File: src/rtl/noc_pkg.sv
// Shared NoC router parameters, port indices and small index helpers.
// Imported by the switch allocator, its arbiter and its bus interface.
package noc_pkg;

    localparam int IN_PORTS      = 5;
    localparam int OUT_PORTS     = 5;
    localparam int OUT_PORT_BITS = 3;
    localparam int IN_IDX_BITS   = $clog2(IN_PORTS);

    typedef logic [OUT_PORT_BITS-1:0] port_t;
    typedef logic [IN_IDX_BITS-1:0]   in_idx_t;

    localparam port_t LOCAL = port_t'(0);
    localparam port_t NORTH = port_t'(1);
    localparam port_t EAST  = port_t'(2);
    localparam port_t SOUTH = port_t'(3);
    localparam port_t WEST  = port_t'(4);

    function automatic in_idx_t next_idx(in_idx_t i);
        return (i == in_idx_t'(IN_PORTS - 1)) ? '0 : i + 1'b1;
    endfunction

endpackage

File: src/rtl/switch_allocator_if.sv
// Request/grant bundle between input buffers, allocator and crossbar.
// master = requesters and downstream readiness, slave = allocator.
interface switch_allocator_if;
    import noc_pkg::*;

    logic [IN_PORTS-1:0]               req_valid;
    logic [IN_PORTS*OUT_PORT_BITS-1:0] req_ports;
    logic [IN_PORTS-1:0]               req_head;
    logic [IN_PORTS-1:0]               req_tail;
    logic [OUT_PORTS-1:0]              out_ready;
    logic [IN_PORTS-1:0]               grants;
    logic [IN_PORTS*OUT_PORT_BITS-1:0] grant_ports;
    logic [OUT_PORTS-1:0]              out_locked;

    modport master (
        output req_valid, req_ports, req_head, req_tail, out_ready,
        input  grants, grant_ports, out_locked
    );

    modport slave (
        input  req_valid, req_ports, req_head, req_tail, out_ready,
        output grants, grant_ports, out_locked
    );

endinterface

File: src/rtl/rr_arbiter.sv
// Round-robin pick: first request at or after the pointer, wrapping.
// Purely combinational; the pointer register lives in the caller.
module rr_arbiter
    import noc_pkg::*;
(
    input  logic [IN_PORTS-1:0] i_req,
    input  in_idx_t             i_ptr,
    output logic [IN_PORTS-1:0] o_gnt,
    output in_idx_t             o_idx
);

    logic w_found;
    int   w_j;

    always_comb begin
        o_gnt   = '0;
        o_idx   = '0;
        w_found = 1'b0;
        w_j     = 0;
        for (int k = 0; k < IN_PORTS; k++) begin
            w_j = int'(i_ptr) + k;
            if (w_j >= IN_PORTS) w_j = w_j - IN_PORTS;
            if (!w_found && i_req[w_j]) begin
                w_found    = 1'b1;
                o_gnt[w_j] = 1'b1;
                o_idx      = in_idx_t'(w_j);
            end
        end
    end

endmodule

File: src/rtl/switch_allocator.sv
// Per-router switch allocator: round-robin per output with wormhole
// locks held from head to tail; grants are combinational.
module switch_allocator
    import noc_pkg::*;
(
    input  logic              clk,
    input  logic              reset,
    input  logic              ON,
    switch_allocator_if.slave bus
);

    logic                r_lock  [OUT_PORTS];
    in_idx_t             r_owner [OUT_PORTS];
    in_idx_t             r_ptr   [OUT_PORTS];

    port_t               w_port    [IN_PORTS];
    logic [IN_PORTS-1:0] w_cand    [OUT_PORTS];
    logic [IN_PORTS-1:0] w_arb_gnt [OUT_PORTS];
    in_idx_t             w_arb_idx [OUT_PORTS];
    logic [IN_PORTS-1:0] w_ogrant  [OUT_PORTS];
    logic [OUT_PORTS-1:0] w_fire;
    logic [OUT_PORTS-1:0] w_lock_vec;
    logic [IN_PORTS-1:0] w_grants;
    logic                w_en;

    assign w_en = ON & reset;

    for (genvar i = 0; i < IN_PORTS; i++) begin : g_port
        assign w_port[i] =
            bus.req_ports[(i+1)*OUT_PORT_BITS-1 -: OUT_PORT_BITS];
    end

    // Only heads compete for a free output; out-of-range ports match none.
    always_comb begin
        for (int o = 0; o < OUT_PORTS; o++) begin
            w_cand[o] = '0;
            for (int i = 0; i < IN_PORTS; i++) begin
                w_cand[o][i] = bus.req_valid[i] & bus.req_head[i]
                             & (w_port[i] == port_t'(o));
            end
        end
    end

    for (genvar o = 0; o < OUT_PORTS; o++) begin : g_arb
        rr_arbiter u_arb (
            .i_req (w_cand[o]),
            .i_ptr (r_ptr[o]),
            .o_gnt (w_arb_gnt[o]),
            .o_idx (w_arb_idx[o])
        );
    end

    always_comb begin
        w_grants = '0;
        w_fire   = '0;
        for (int o = 0; o < OUT_PORTS; o++) begin
            w_ogrant[o] = '0;
            if (w_en && bus.out_ready[o]) begin
                if (r_lock[o]) begin
                    if (bus.req_valid[r_owner[o]] &&
                        w_port[r_owner[o]] == port_t'(o))
                        w_ogrant[o][r_owner[o]] = 1'b1;
                end else begin
                    w_ogrant[o] = w_arb_gnt[o];
                end
            end
            w_fire[o] = |w_ogrant[o];
            w_grants  = w_grants | w_ogrant[o];
        end
    end

    always_comb begin
        for (int o = 0; o < OUT_PORTS; o++) w_lock_vec[o] = r_lock[o];
    end

    assign bus.grants      = w_grants;
    assign bus.grant_ports = bus.req_ports;
    assign bus.out_locked  = w_lock_vec;

    always_ff @(posedge clk or negedge reset) begin
        if (!reset) begin
            for (int o = 0; o < OUT_PORTS; o++) begin
                r_lock[o]  <= 1'b0;
                r_owner[o] <= '0;
                r_ptr[o]   <= '0;
            end
        end else begin
            for (int o = 0; o < OUT_PORTS; o++) begin
                if (w_fire[o]) begin
                    if (r_lock[o]) begin
                        if (bus.req_tail[r_owner[o]]) r_lock[o] <= 1'b0;
                    end else begin
                        // Unlocked grants are always heads.
                        r_ptr[o]  <= next_idx(w_arb_idx[o]);
                        r_lock[o] <= ~bus.req_tail[w_arb_idx[o]];
                        if (!bus.req_tail[w_arb_idx[o]])
                            r_owner[o] <= w_arb_idx[o];
                    end
                end
            end
        end
    end

endmodule
File: src/flat_wrapper.sv
// flat-port wrapper written by rule: the top's interface ports become plain ports
module switch_allocator_flat import noc_pkg::*;
  (clk, reset, ON, bus_req_valid, bus_req_ports, bus_req_head, bus_req_tail, bus_out_ready, bus_grants, bus_grant_ports, bus_out_locked);
  switch_allocator_if bus_i ();
  input  logic clk;
  input  logic reset;
  input  logic ON;
  input wire logic [$bits(bus_i.req_valid)-1:0] bus_req_valid;
  input wire logic [$bits(bus_i.req_ports)-1:0] bus_req_ports;
  input wire logic [$bits(bus_i.req_head)-1:0] bus_req_head;
  input wire logic [$bits(bus_i.req_tail)-1:0] bus_req_tail;
  input wire logic [$bits(bus_i.out_ready)-1:0] bus_out_ready;
  output wire logic [$bits(bus_i.grants)-1:0] bus_grants;
  output wire logic [$bits(bus_i.grant_ports)-1:0] bus_grant_ports;
  output wire logic [$bits(bus_i.out_locked)-1:0] bus_out_locked;
  assign bus_i.req_valid = bus_req_valid;
  assign bus_i.req_ports = bus_req_ports;
  assign bus_i.req_head = bus_req_head;
  assign bus_i.req_tail = bus_req_tail;
  assign bus_i.out_ready = bus_out_ready;
  assign bus_grants = bus_i.grants;
  assign bus_grant_ports = bus_i.grant_ports;
  assign bus_out_locked = bus_i.out_locked;
  switch_allocator u_core (.clk(clk), .reset(reset), .ON(ON), .bus(bus_i));
endmodule
File: config.mk
export PLATFORM = asap7
export DESIGN_NAME = switch_allocator_flat
export DESIGN_NICKNAME = d
export VERILOG_FILES = /design/src/rtl/noc_pkg.sv /design/src/rtl/switch_allocator_if.sv /design/src/rtl/rr_arbiter.sv /design/src/rtl/switch_allocator.sv /design/src/flat_wrapper.sv
export SDC_FILE = /design/constraint.sdc
export NUM_CORES = 1
export LEC_CHECK = 0
export ABC_AREA = 1
export BUFFER_PORTS_ARGS = -buffer_cell BUFx2_ASAP7_75t_R
export CAP_MARGIN = 10
export CORE_AREA = 1 1 25.2 19.4
export CORNER = BC
export DETAILED_ROUTE_END_ITERATION = 6
export DIE_AREA = 0 0 26.2 20.4
export SETUP_SLACK_MARGIN = 15.0
export SLEW_MARGIN = 20
export SYNTH_ARGS = -nofsm -noshare
export SYNTH_HDL_FRONTEND = slang
export SYNTH_SLANG_ARGS = --single-unit
File: constraint.sdc
# times in ps, capacitances in fF
create_clock -name clk -period 560 [get_ports clk]
set_input_delay 112 -clock clk [delete_from_list [all_inputs] [get_ports clk]]
set_output_delay 112 -clock clk [all_outputs]
set_load 10 [all_outputs]
## Yosys cells after proc, flatten, opt, wreduce, memory -nomap -nowiden

Cells that the tools add are included.

| cells by class | value |
|---|---|
| $add $sub $neg | 50 |
| $lt $le $gt $ge | 95 |
| equality and inequality tests | 29 |
| muxes and demuxes | 305 |
| bitwise logic cells | 70 |
| reductions and logical operators | 101 |

Operators by type and width:

| operator | number |
|---|---|
| $ge 32x1->1 const B | 25 |
| $lt 32x5->1 const B | 25 |
| $mux 32 | 25 |
| $mux 5 | 40 |
| $mux 1 | 125 |
| $bmux 1 s3 | 40 |
| $mux 3 | 40 |
| $or 5x5->5 | 24 |
| $sub 4x3->5 const B | 20 |
| $demux 1 s3 | 30 |
| $ge 4x3->1 const B | 20 |
| $logic_and 1x1->1 | 60 |
| $bmux 3 s3 | 5 |
| $add 3x2->4 const B | 10 |
| $lt 3x4->1 const B | 10 |
| $eq 3x2->1 const B | 12 |
| $eq 3x3->1 const B | 11 |
| $and 1x1->1 | 31 |
| $reduce_or 5->1 | 5 |
| $add 3x1->4 const B | 5 |
| $add 3x3->4 const B | 5 |
| $ge 4x4->1 const B | 5 |
| $logic_not 1->1 | 20 |
| $not 3->4 | 5 |
| 9 further kinds | 52 |

| word-level totals | value |
|---|---|
| register bits | 35 |
| input bits | 38 |
| output and inout port bits | 25 |
| logic and storage cells | 665 |

## Longest topological paths before layout

Gate-level depths: netlist of run 1.

| depth | value |
|---|---|
| word-level depth | 24 |
| mapped depth | 22 |

## Modules after synthesis

From an unflattened synthesis of run 1, not the netlist that was laid out.

| second synthesis, totals | value |
|---|---|
| cells, all modules | 1543 |
| area total of the unflattened synthesis | 159.855 µm² |

Modules (own cells, without submodules):

| module | instances | cells an instance | area each (µm²) |
|---|---|---|---|
| switch_allocator | 1 | 768 | 81.779 |
| rr_arbiter | 5 | 155 | 15.615 |

## Worst setup path before layout of run 1

Ideal clock, no wire load.

| timing path | value |
|---|---|
| kind | input port to output port |
| from | input bus_req_ports[2] |
| to | output bus_grants[3] |
| arrival time | 430.6 ps |
| data required time | 448.0 ps |
| slack | 17.4 ps |
| cell stages on the path | 18 |
| path buffers | 1 |
| path through | BUFx2 INVx1 NAND3x1 NOR2x1 NOR2x1 NOR2x1 OAI21x1 NAND2x2 INVx4 NAND2x2 NOR2x1 NAND2x1 NAND3x1 NAND2x1 OAI21x1 NAND2x2 INVx4 OR4x1 |

| on the way | value |
|---|---|
| longest elaborated chain between the ends | 24 |
| elaborated cells between the ends (all ways) | 234 |
| classes of those cells | eq/ne (8); mux (150); bitwise (29); reduce/logical (47) |

Ends and longest elaborated chain:

| element | line | source |
|---|---|---|
| from (decl) | flat_wrapper.sv:9 | `input wire logic [$bits(bus_i.req_ports)-1:0] bus_req_ports;` |
| $eq 3x1->1 / $logic_not 3->1 (equally long branches) | switch_allocator.sv:39 | `& (w_port[i] == port_t'(o));` |
| $and 1x1->1 | switch_allocator.sv:39 |  |
| $bmux 1 s3 | rr_arbiter.sv:23 | `if (!w_found && i_req[w_j]) begin` |
| $mux 1 (not written as such) (2 in a row) | rr_arbiter.sv:23 |  |
| $mux 1 | rr_arbiter.sv:23 |  |
| $logic_not 1->1 | rr_arbiter.sv:23 |  |
| $logic_and 1x1->1 | rr_arbiter.sv:23 |  |
| $mux 1 | rr_arbiter.sv:23 |  |
| [... 5 more ...] | - |  |
| $mux 1 | rr_arbiter.sv:23 |  |
| $logic_not 1->1 | rr_arbiter.sv:23 |  |
| $logic_and 1x1->1 | rr_arbiter.sv:23 |  |
| $mux 5 | rr_arbiter.sv:23 |  |
| $mux 5 | switch_allocator.sv:59 | `if (r_lock[o]) begin` |
| $mux 5 | switch_allocator.sv:58 | `if (w_en && bus.out_ready[o]) begin` |
| $or 5x5->5 (3 in a row) | switch_allocator.sv:68 | `w_grants = w_grants \| w_ogrant[o];` |
| $or 5x5->5 (*) | switch_allocator.sv:68 |  |
| to (decl) | flat_wrapper.sv:13 | `output wire logic [$bits(bus_i.grants)-1:0] bus_grants;` |

Every way passes the cells marked *; elsewhere a longest branch is shown, timed or not. The select of a mux whose other input is x is not followed.

## Final worst setup path of run 1

| timing path | value |
|---|---|
| from | input bus_req_ports[6] |
| to | output bus_grants[4] |

The elaborated chain is that of the path after synthesis.

==> results.yml, run 1 <==
cells_and_area:
  seq_area_um2: 13.3
  postLayoutCoreUtil: 0.409
  final_cells: 1832
  multi_input_area_um2: 132
  syn_to_final_growth_pct: 11.7
  nFillCells: 2272
  antenna_cells: 0
  drive_gt1_frac: 0.224
  final_nets: 1735
clock_network:
  cts_tree: "built"
  root_buffer: "BUFx8"
  hold_buffers: 0
  clk_latency_ps: 38
  clk_path_buf_depth: 2
  cts_sinks: 35
  clkTransAtPathRegs_ps: 12
  numCtsBuffers: 5
  htree_levels: 2
die:
  dieWidth_um: 26.2
  dieArea_um2: 534
  rows: 67
  ios: 63
  die_h_um: 20.4
  start_util: 0.366
  core_um2: 437
placed_design:
  dp.cells: 1760
  routabilityCongestion: 0.629
  portBuffers: 62
  hpwl_mm: 3.71
grt:
  grt_max_degree: 32
  grt_overflow: 0
  grt_pass1_wl_mm: 6.57
  grt_pass1_vias: 12000
  grt_usage: 0.0981
worst_setup_path:
  ff2ff_path_depth: 17
  rrSetupSlack_ps: 150
  crit_required_ps: 448
  path_cells: "BUFx2, INVx1, NOR2x1, NAND2x1, AO21x1, AOI21x1, NOR2x2, NAND2x2, NOR2x2, BUFx6f, NAND3x1, NAND3x1, OAI21x1, INVx1, OR5x1, BUFx3"
  startpoint: "bus_req_ports[6]"
  cp-start-kind: "primary input"
  reg2reg_to: "u_core.r_owner[2]"
  crit_path_top_delay_cell: "OR5x1"
  slowest_delay_ps: 34
  critPathKind: "primary input to primary output"
  cp_max_fo: 6
  r2r_start: "u_core.r_ptr[1]"
  crit_end: "bus_grants[4]"
  cp.arrival_ps: 425
  cp-end-kind: "primary output"
flow_run:
  drv_cap: 0
sta:
  tightest_slew_ps: 124
  setup_violations: 0
  timing.slew.headroom: 0.611
  drv_slew: 0
  rsz0062_at_grt: "true"
  timing.setup.tns_ps: 0
  hold_violations: 0
  fin_crit_ps: 537
  clock.fmax_ghz: 1.86
  fin_skew_ps: 1.52
  period_share: 0.960
min_path:
  hold_class: "flop to flop"
yosys:
  netlist_area_um2: 160
  synth-seq-cells: 35
  yosysTopAreaCellShare: 0.137
  avgSynthCellArea_um2: 0.104
  yosys.area.top_type: "NOR2x1"
  synthFlopType: "DFFASRHQNx1"
  ys_top_cells_by_area: "NOR2x1, OAI21x1, NAND2x1"
  synth_cells: 1540
  yosys_warnings: 1
  synth.distinct_cells: 43
  seq_area_frac_synth: 0.0830
  async_reset_ff_frac: 1.00
route:
  wire_per_inst_um: 2.38
  postRouteWirelength_mm: 4.36
  post-route-drc-count: 0
  drtIter0Drc: 207
  vias: 13600
  postRouteAntennaNets: 0
  dr.pass1.iters: 4
  via_per_inst: 7.44
status:
  status: "finished, final reports clean"
layout by cell type, fill, tap and decap left out, drive strengths merged, types with 3 or more instances in the layout:
master     count
DFFASRHQN     35
AO21          40
AOI211         3
OR2            4
AND2          44
BUF          175
AOI21        127
OA211          3
NOR2         267
XOR2           6
AO32           4
NAND2        255
XNOR2          6
AND3          43
OA21          28
INV          262
TIEHI         35
AOI22          3
NAND3         85
AND4           7
OAI21        186
OR5            3
NOR3          49
AO221          4
OR4            8
OAI22          9
sequential cells by signal, summed over array words and instances (netlist names):
register               flops
u_core.r_ptr              15
u_core.r_owner            15
u_core.bus.out_locked      5
Yosys cell counts (5+ instances only):
cell           n
AND2x2        43
AND3x1        43
AND4x1         7
AO21x1        40
AOI21x1      127
BUFx2         35
BUFx3          5
BUFx6f         9
DFFASRHQNx1   35
INVx1        231
INVx2         20
INVx3          5
NAND2x1      227
NAND2x2       28
NAND3x1       81
NOR2x1       250
NOR2x2        17
NOR3x1        47
OA21x2        28
OAI21x1      186
OAI22x1        9
OR4x1          8
XNOR2x2        6
XOR2x2         6
metal layers:
layer / track usage / wire length [um]
M7: 0 / 0
M6: 0 / 0
M5: 0.0141 / 104
M4: 0.0202 / 453
M3: 0.194 / 2080
M2: 0.247 / 1710
worst min-delay path by stage:
stage / from / endpoint / slack (ps) / cells after the start
2_1_floorplan: u_core.r_owner[2] / u_core.r_owner[2] / 42 / 1
3_3_place_gp: u_core.r_owner[2] / u_core.r_owner[2] / 44 / 1
3_5_place_dp: u_core.r_owner[2] / u_core.r_owner[2] / 44 / 1
4_1_cts: u_core.r_owner[2] / u_core.r_owner[2] / 45 / 1
5_1_grt: u_core.r_ptr[0] / u_core.r_ptr[0] / 43 / 1
6_report: u_core.r_ptr[0] / u_core.r_ptr[0] / 42 / 1
stage by stage:
stage | setup slack [ps] | hold WS [ps] | instance area [um^2]
floorplan | 17.4 | 42.0 | 161
global placement | 7.00 | 44.2 | 169
detailed placement | 3.17 | 44.4 | 169
CTS | 12.9 | 44.7 | 173
global route | 14.2 | 43.4 | 179
finish | 22.6 | 42.1 | 179
critical path, delay by kind of cell:
| family | cells | cell delay [ps] |
|---|---|---|
| and+or+nand+nor | 8 | 158 |
| buffers and inverters | 5 | 87 |
| AOI/OAI and AO/OA | 3 | 58 |
layout make-up:
| class | count | share of cell area |
|---|---|---|
| clock buffers | 6 | 0.00620 |
| clock inverters | 2 | 0.000980 |
| inverters | 260 | 0.0675 |
| multi-input cells | 1191 | 0.737 |
| flip-flops and latches | 35 | 0.0743 |
| well taps | 134 | 0.0219 |
| tie cells | 35 | 0.00857 |
| repair buffers | 169 | 0.0841 |
cells by family after synthesis:
kind of cell / count (synthesis) / share of synthesized area
simple gates: 768 / 0.505
compound gates: 411 / 0.295
buf+inv: 313 / 0.105
flops: 35 / 0.0830
xor+xnor: 12 / 0.0120
other cells: 1 / 0.000273
timing repair:
item                       CTS  global route
resized for setup            9            33
setup endpoints to repair    5             5
pin swaps                    9            31
gates cloned                 0             0
setup buffers               19            45
Power of run 1 is not shown: default switching activity piles up to over one toggle a cycle in this logic, so the estimate is an artifact.
==> run 2: changes to the inputs <==
Settings changed: ABC_AREA 1 to 0, CORE_AREA 1 1 25.2 19.4 to 1 1 23.3 18, DIE_AREA 0 0 26.2 20.4 to 0 0 24.3 19.
==> run 2 against run 1 <==
Effect of this change:
- count of clock-buffer cells in the layout unchanged
- first-iteration DRC count increased by 80%
- cell area decreased by 17%
- critical endpoint is now bus_grants[3]
==> results.yml, run 2 <==
clock_network:
  clk_latency_ps: 38
  root_buffer: "BUFx8"
  numCtsBuffers: 5
  htree_levels: 2
  clkTransAtPathRegs_ps: 13
  cts_tree: "built"
  clk_path_buf_depth: 2
  cts_sinks: 35
worst_setup_path:
  crit_path_top_delay_cell: "AO32x2"
  cp-end-kind: "primary output"
  cp.arrival_ps: 431
  critPathTopFamily: "compound AO/OA/AOI/OAI gates"
  slowest_delay_ps: 37
  critPathBufInv: 4
  critPathKind: "primary input to primary output"
  cp-start-kind: "primary input"
  crit_required_ps: 448
  cp_max_fo: 9
  path_cells: "BUFx3, NAND2x2, BUFx6f, OR3x1, OA21x2, OA33x2, AO32x2, BUFx3, NAND3x1, AND3x1, NAND2x1, AO32x2, OR3x2, BUFx6f"
cells_and_area:
  final_nets: 1362
  final_common_cell: "AND2x2"
  syn_to_final_growth_pct: 8.85
  antenna_cells: 0
  postLayoutCoreUtil: 0.398
  final_cell_mix: "AND2x2, NAND2x1, AND3x1"
  drive_gt1_frac: 0.367
  final_cells: 1449
  finalInstanceArea_um2: 148
die:
  die_h_um: 19
  ios: 63
  dieWidth_um: 24.3
  start_util: 0.366
  rows: 62
  core_um2: 372
  dieArea_um2: 462
power:
  comb_power_share: 0.846
  intPower_mw: 0.958
  power_mw: 2.05
  p_leak_nw: 101
  p_clk_frac: 0.047
  power_density_mw_per_mm2: 13800
  p_seq_frac: 0.107
  ir_worst_vdd_mv: 2.95
  power_switching_mw: 1.09
  switching_share: 0.532
yosys:
  yosysMostFrequentCell: "AND2x2"
  ys_top_cells_by_area: "DFFASRHQNx1, AND2x2, AND3x1"
  synth_common_cells: "AND2x2, AND3x1, BUFx2, NAND2x1, AO21x1"
  synth_cells: 1242
  synth-seq-cells: 35
  avgSynthCellArea_um2: 0.110
  seq_area_frac_synth: 0.0974
  synth.distinct_cells: 46
  synthFlopType: "DFFASRHQNx1"
  yosys_warnings: 1
  netlist_area_um2: 136
  yosysTopAreaCellShare: 0.0974
  yosys.area.top_type: "DFFASRHQNx1"
  async_reset_ff_frac: 1.00
sta:
  timing.slew.headroom: 0.682
  tightest_slew_ps: 102
  setup_violations: 0
  setup_ws_ps: 16.5
  timing.setup.tns_ps: 0
  hold_violations: 0
  period_share: 0.970
  fin_skew_ps: 1.77
  hold_ws_ps: 49.3
  drv_slew: 0
  clock.fmax_ghz: 1.84
  rsz0062_at_grt: "true"
  fin_crit_ps: 543
min_path:
  hold_class: "flop to flop"
grt:
  grt_max_degree: 27
  grt_usage: 0.109
  use_m2: 0.273
  grt_pass1_vias: 11400
  top_usage_layer: "M2"
  grt_overflow: 0
  grt_util_m3: 0.204
  grt_pass1_wl_mm: 6.42
  use_m4: 0.0434
placed_design:
  portBuffers: 62
  placed_area_um2: 144
  hpwl_mm: 3.46
  routabilityCongestion: 0.633
  dp.cells: 1426
  dp_slack_ps: 6.33
route:
  drtIter0Drc: 372
  wl_m2_mm: 1.61
  wire_per_inst_um: 3.02
  wl_m3_mm: 1.94
  route.m4.wl_um: 758
  dr.pass1.iters: 4
  post-route-drc-count: 0
  vias: 13800
  postRouteAntennaNets: 0
  via_per_inst: 9.51
  postRouteWirelength_mm: 4.38
flow_run:
  drv_cap: 0
status:
  status: "finished, final reports clean"
run 2: layout make-up:
class,instances,area [um^2]
fillers,1880,224
multi-input cells,1026,113
flip-flops and latches,35,13.3
repair buffers,143,12.3
well taps,124,3.62
inverters,78,3.48
tie cells,35,1.53
clock buffers,6,1.11
clock inverters,2,0.175
run 2: routing by layer:
metal	vias to the layer above	share of wire
M6	0	0.00023
M1	4879	-
M7	-	0
M2	7416	0.37
M3	1366	0.44
M4	118	0.17
M5	4	0.016
run 2: path summary, 6_finish.rpt:
path	slack [ps]	depth (start not counted)	start	end
setup / recovery	17	14	bus_req_valid[0]	bus_grants[3]
hold / removal	49	1	u_core.bus.out_locked[4]	u_core.bus.out_locked[4]
setup reg to reg	122	13	u_core.r_ptr[4]	u_core.r_owner[3]
hold reg to reg	49	1	u_core.bus.out_locked[4]	u_core.bus.out_locked[4]
max in group asynchronous	403	2	reset	u_core.r_ptr[8]
min in group asynchronous	85	1	reset	u_core.r_ptr[5]
run 2: cells by family (layout without fill, tap and decap cells):
family / after synthesis / in the layout / share of synthesized area
compound gates: 409 / 409 / 0.381
flops: 35 / 35 / 0.0974
simple gates: 604 / 605 / 0.424
buf+inv: 181 / 229 / 0.0831
xor+xnor: 12 / 12 / 0.0141
other cells: 1 / 35 / 0.000321
run 2: worst reg2reg max path, stage delays in order (launching register included):
cell         delay [ps]
DFFASRHQNx1          74
INVx1                47
AND3x1               35
AO211x2              29
AND4x1               34
OA21x2               27
AND3x1               22
BUFx3                15
AOI211x1             19
AO21x1               28
AND4x1               20
OR2x2                32
AOI21x1              21
OA22x2               21
run 2: repair_timing:
item                       CTS  global route
setup endpoints to repair    4             4
setup buffers                0            14
gates resized for setup     13            30
pin swaps                    1            26
hold buffers                 0             0
cloned                       0             1
run 2: power by group through the flow:
stage                     combinational [mW]  clock [mW]  sequential [mW]
after detailed placement                1.65           0            0.222
after CTS                               1.66      0.0969            0.221
after global routing                    1.78       0.100            0.222
after global placement                  1.65           0            0.223
after floorplan                         1.49           0            0.177
final                                   1.73      0.0962            0.219
Power figures use the tool's default switching activity.
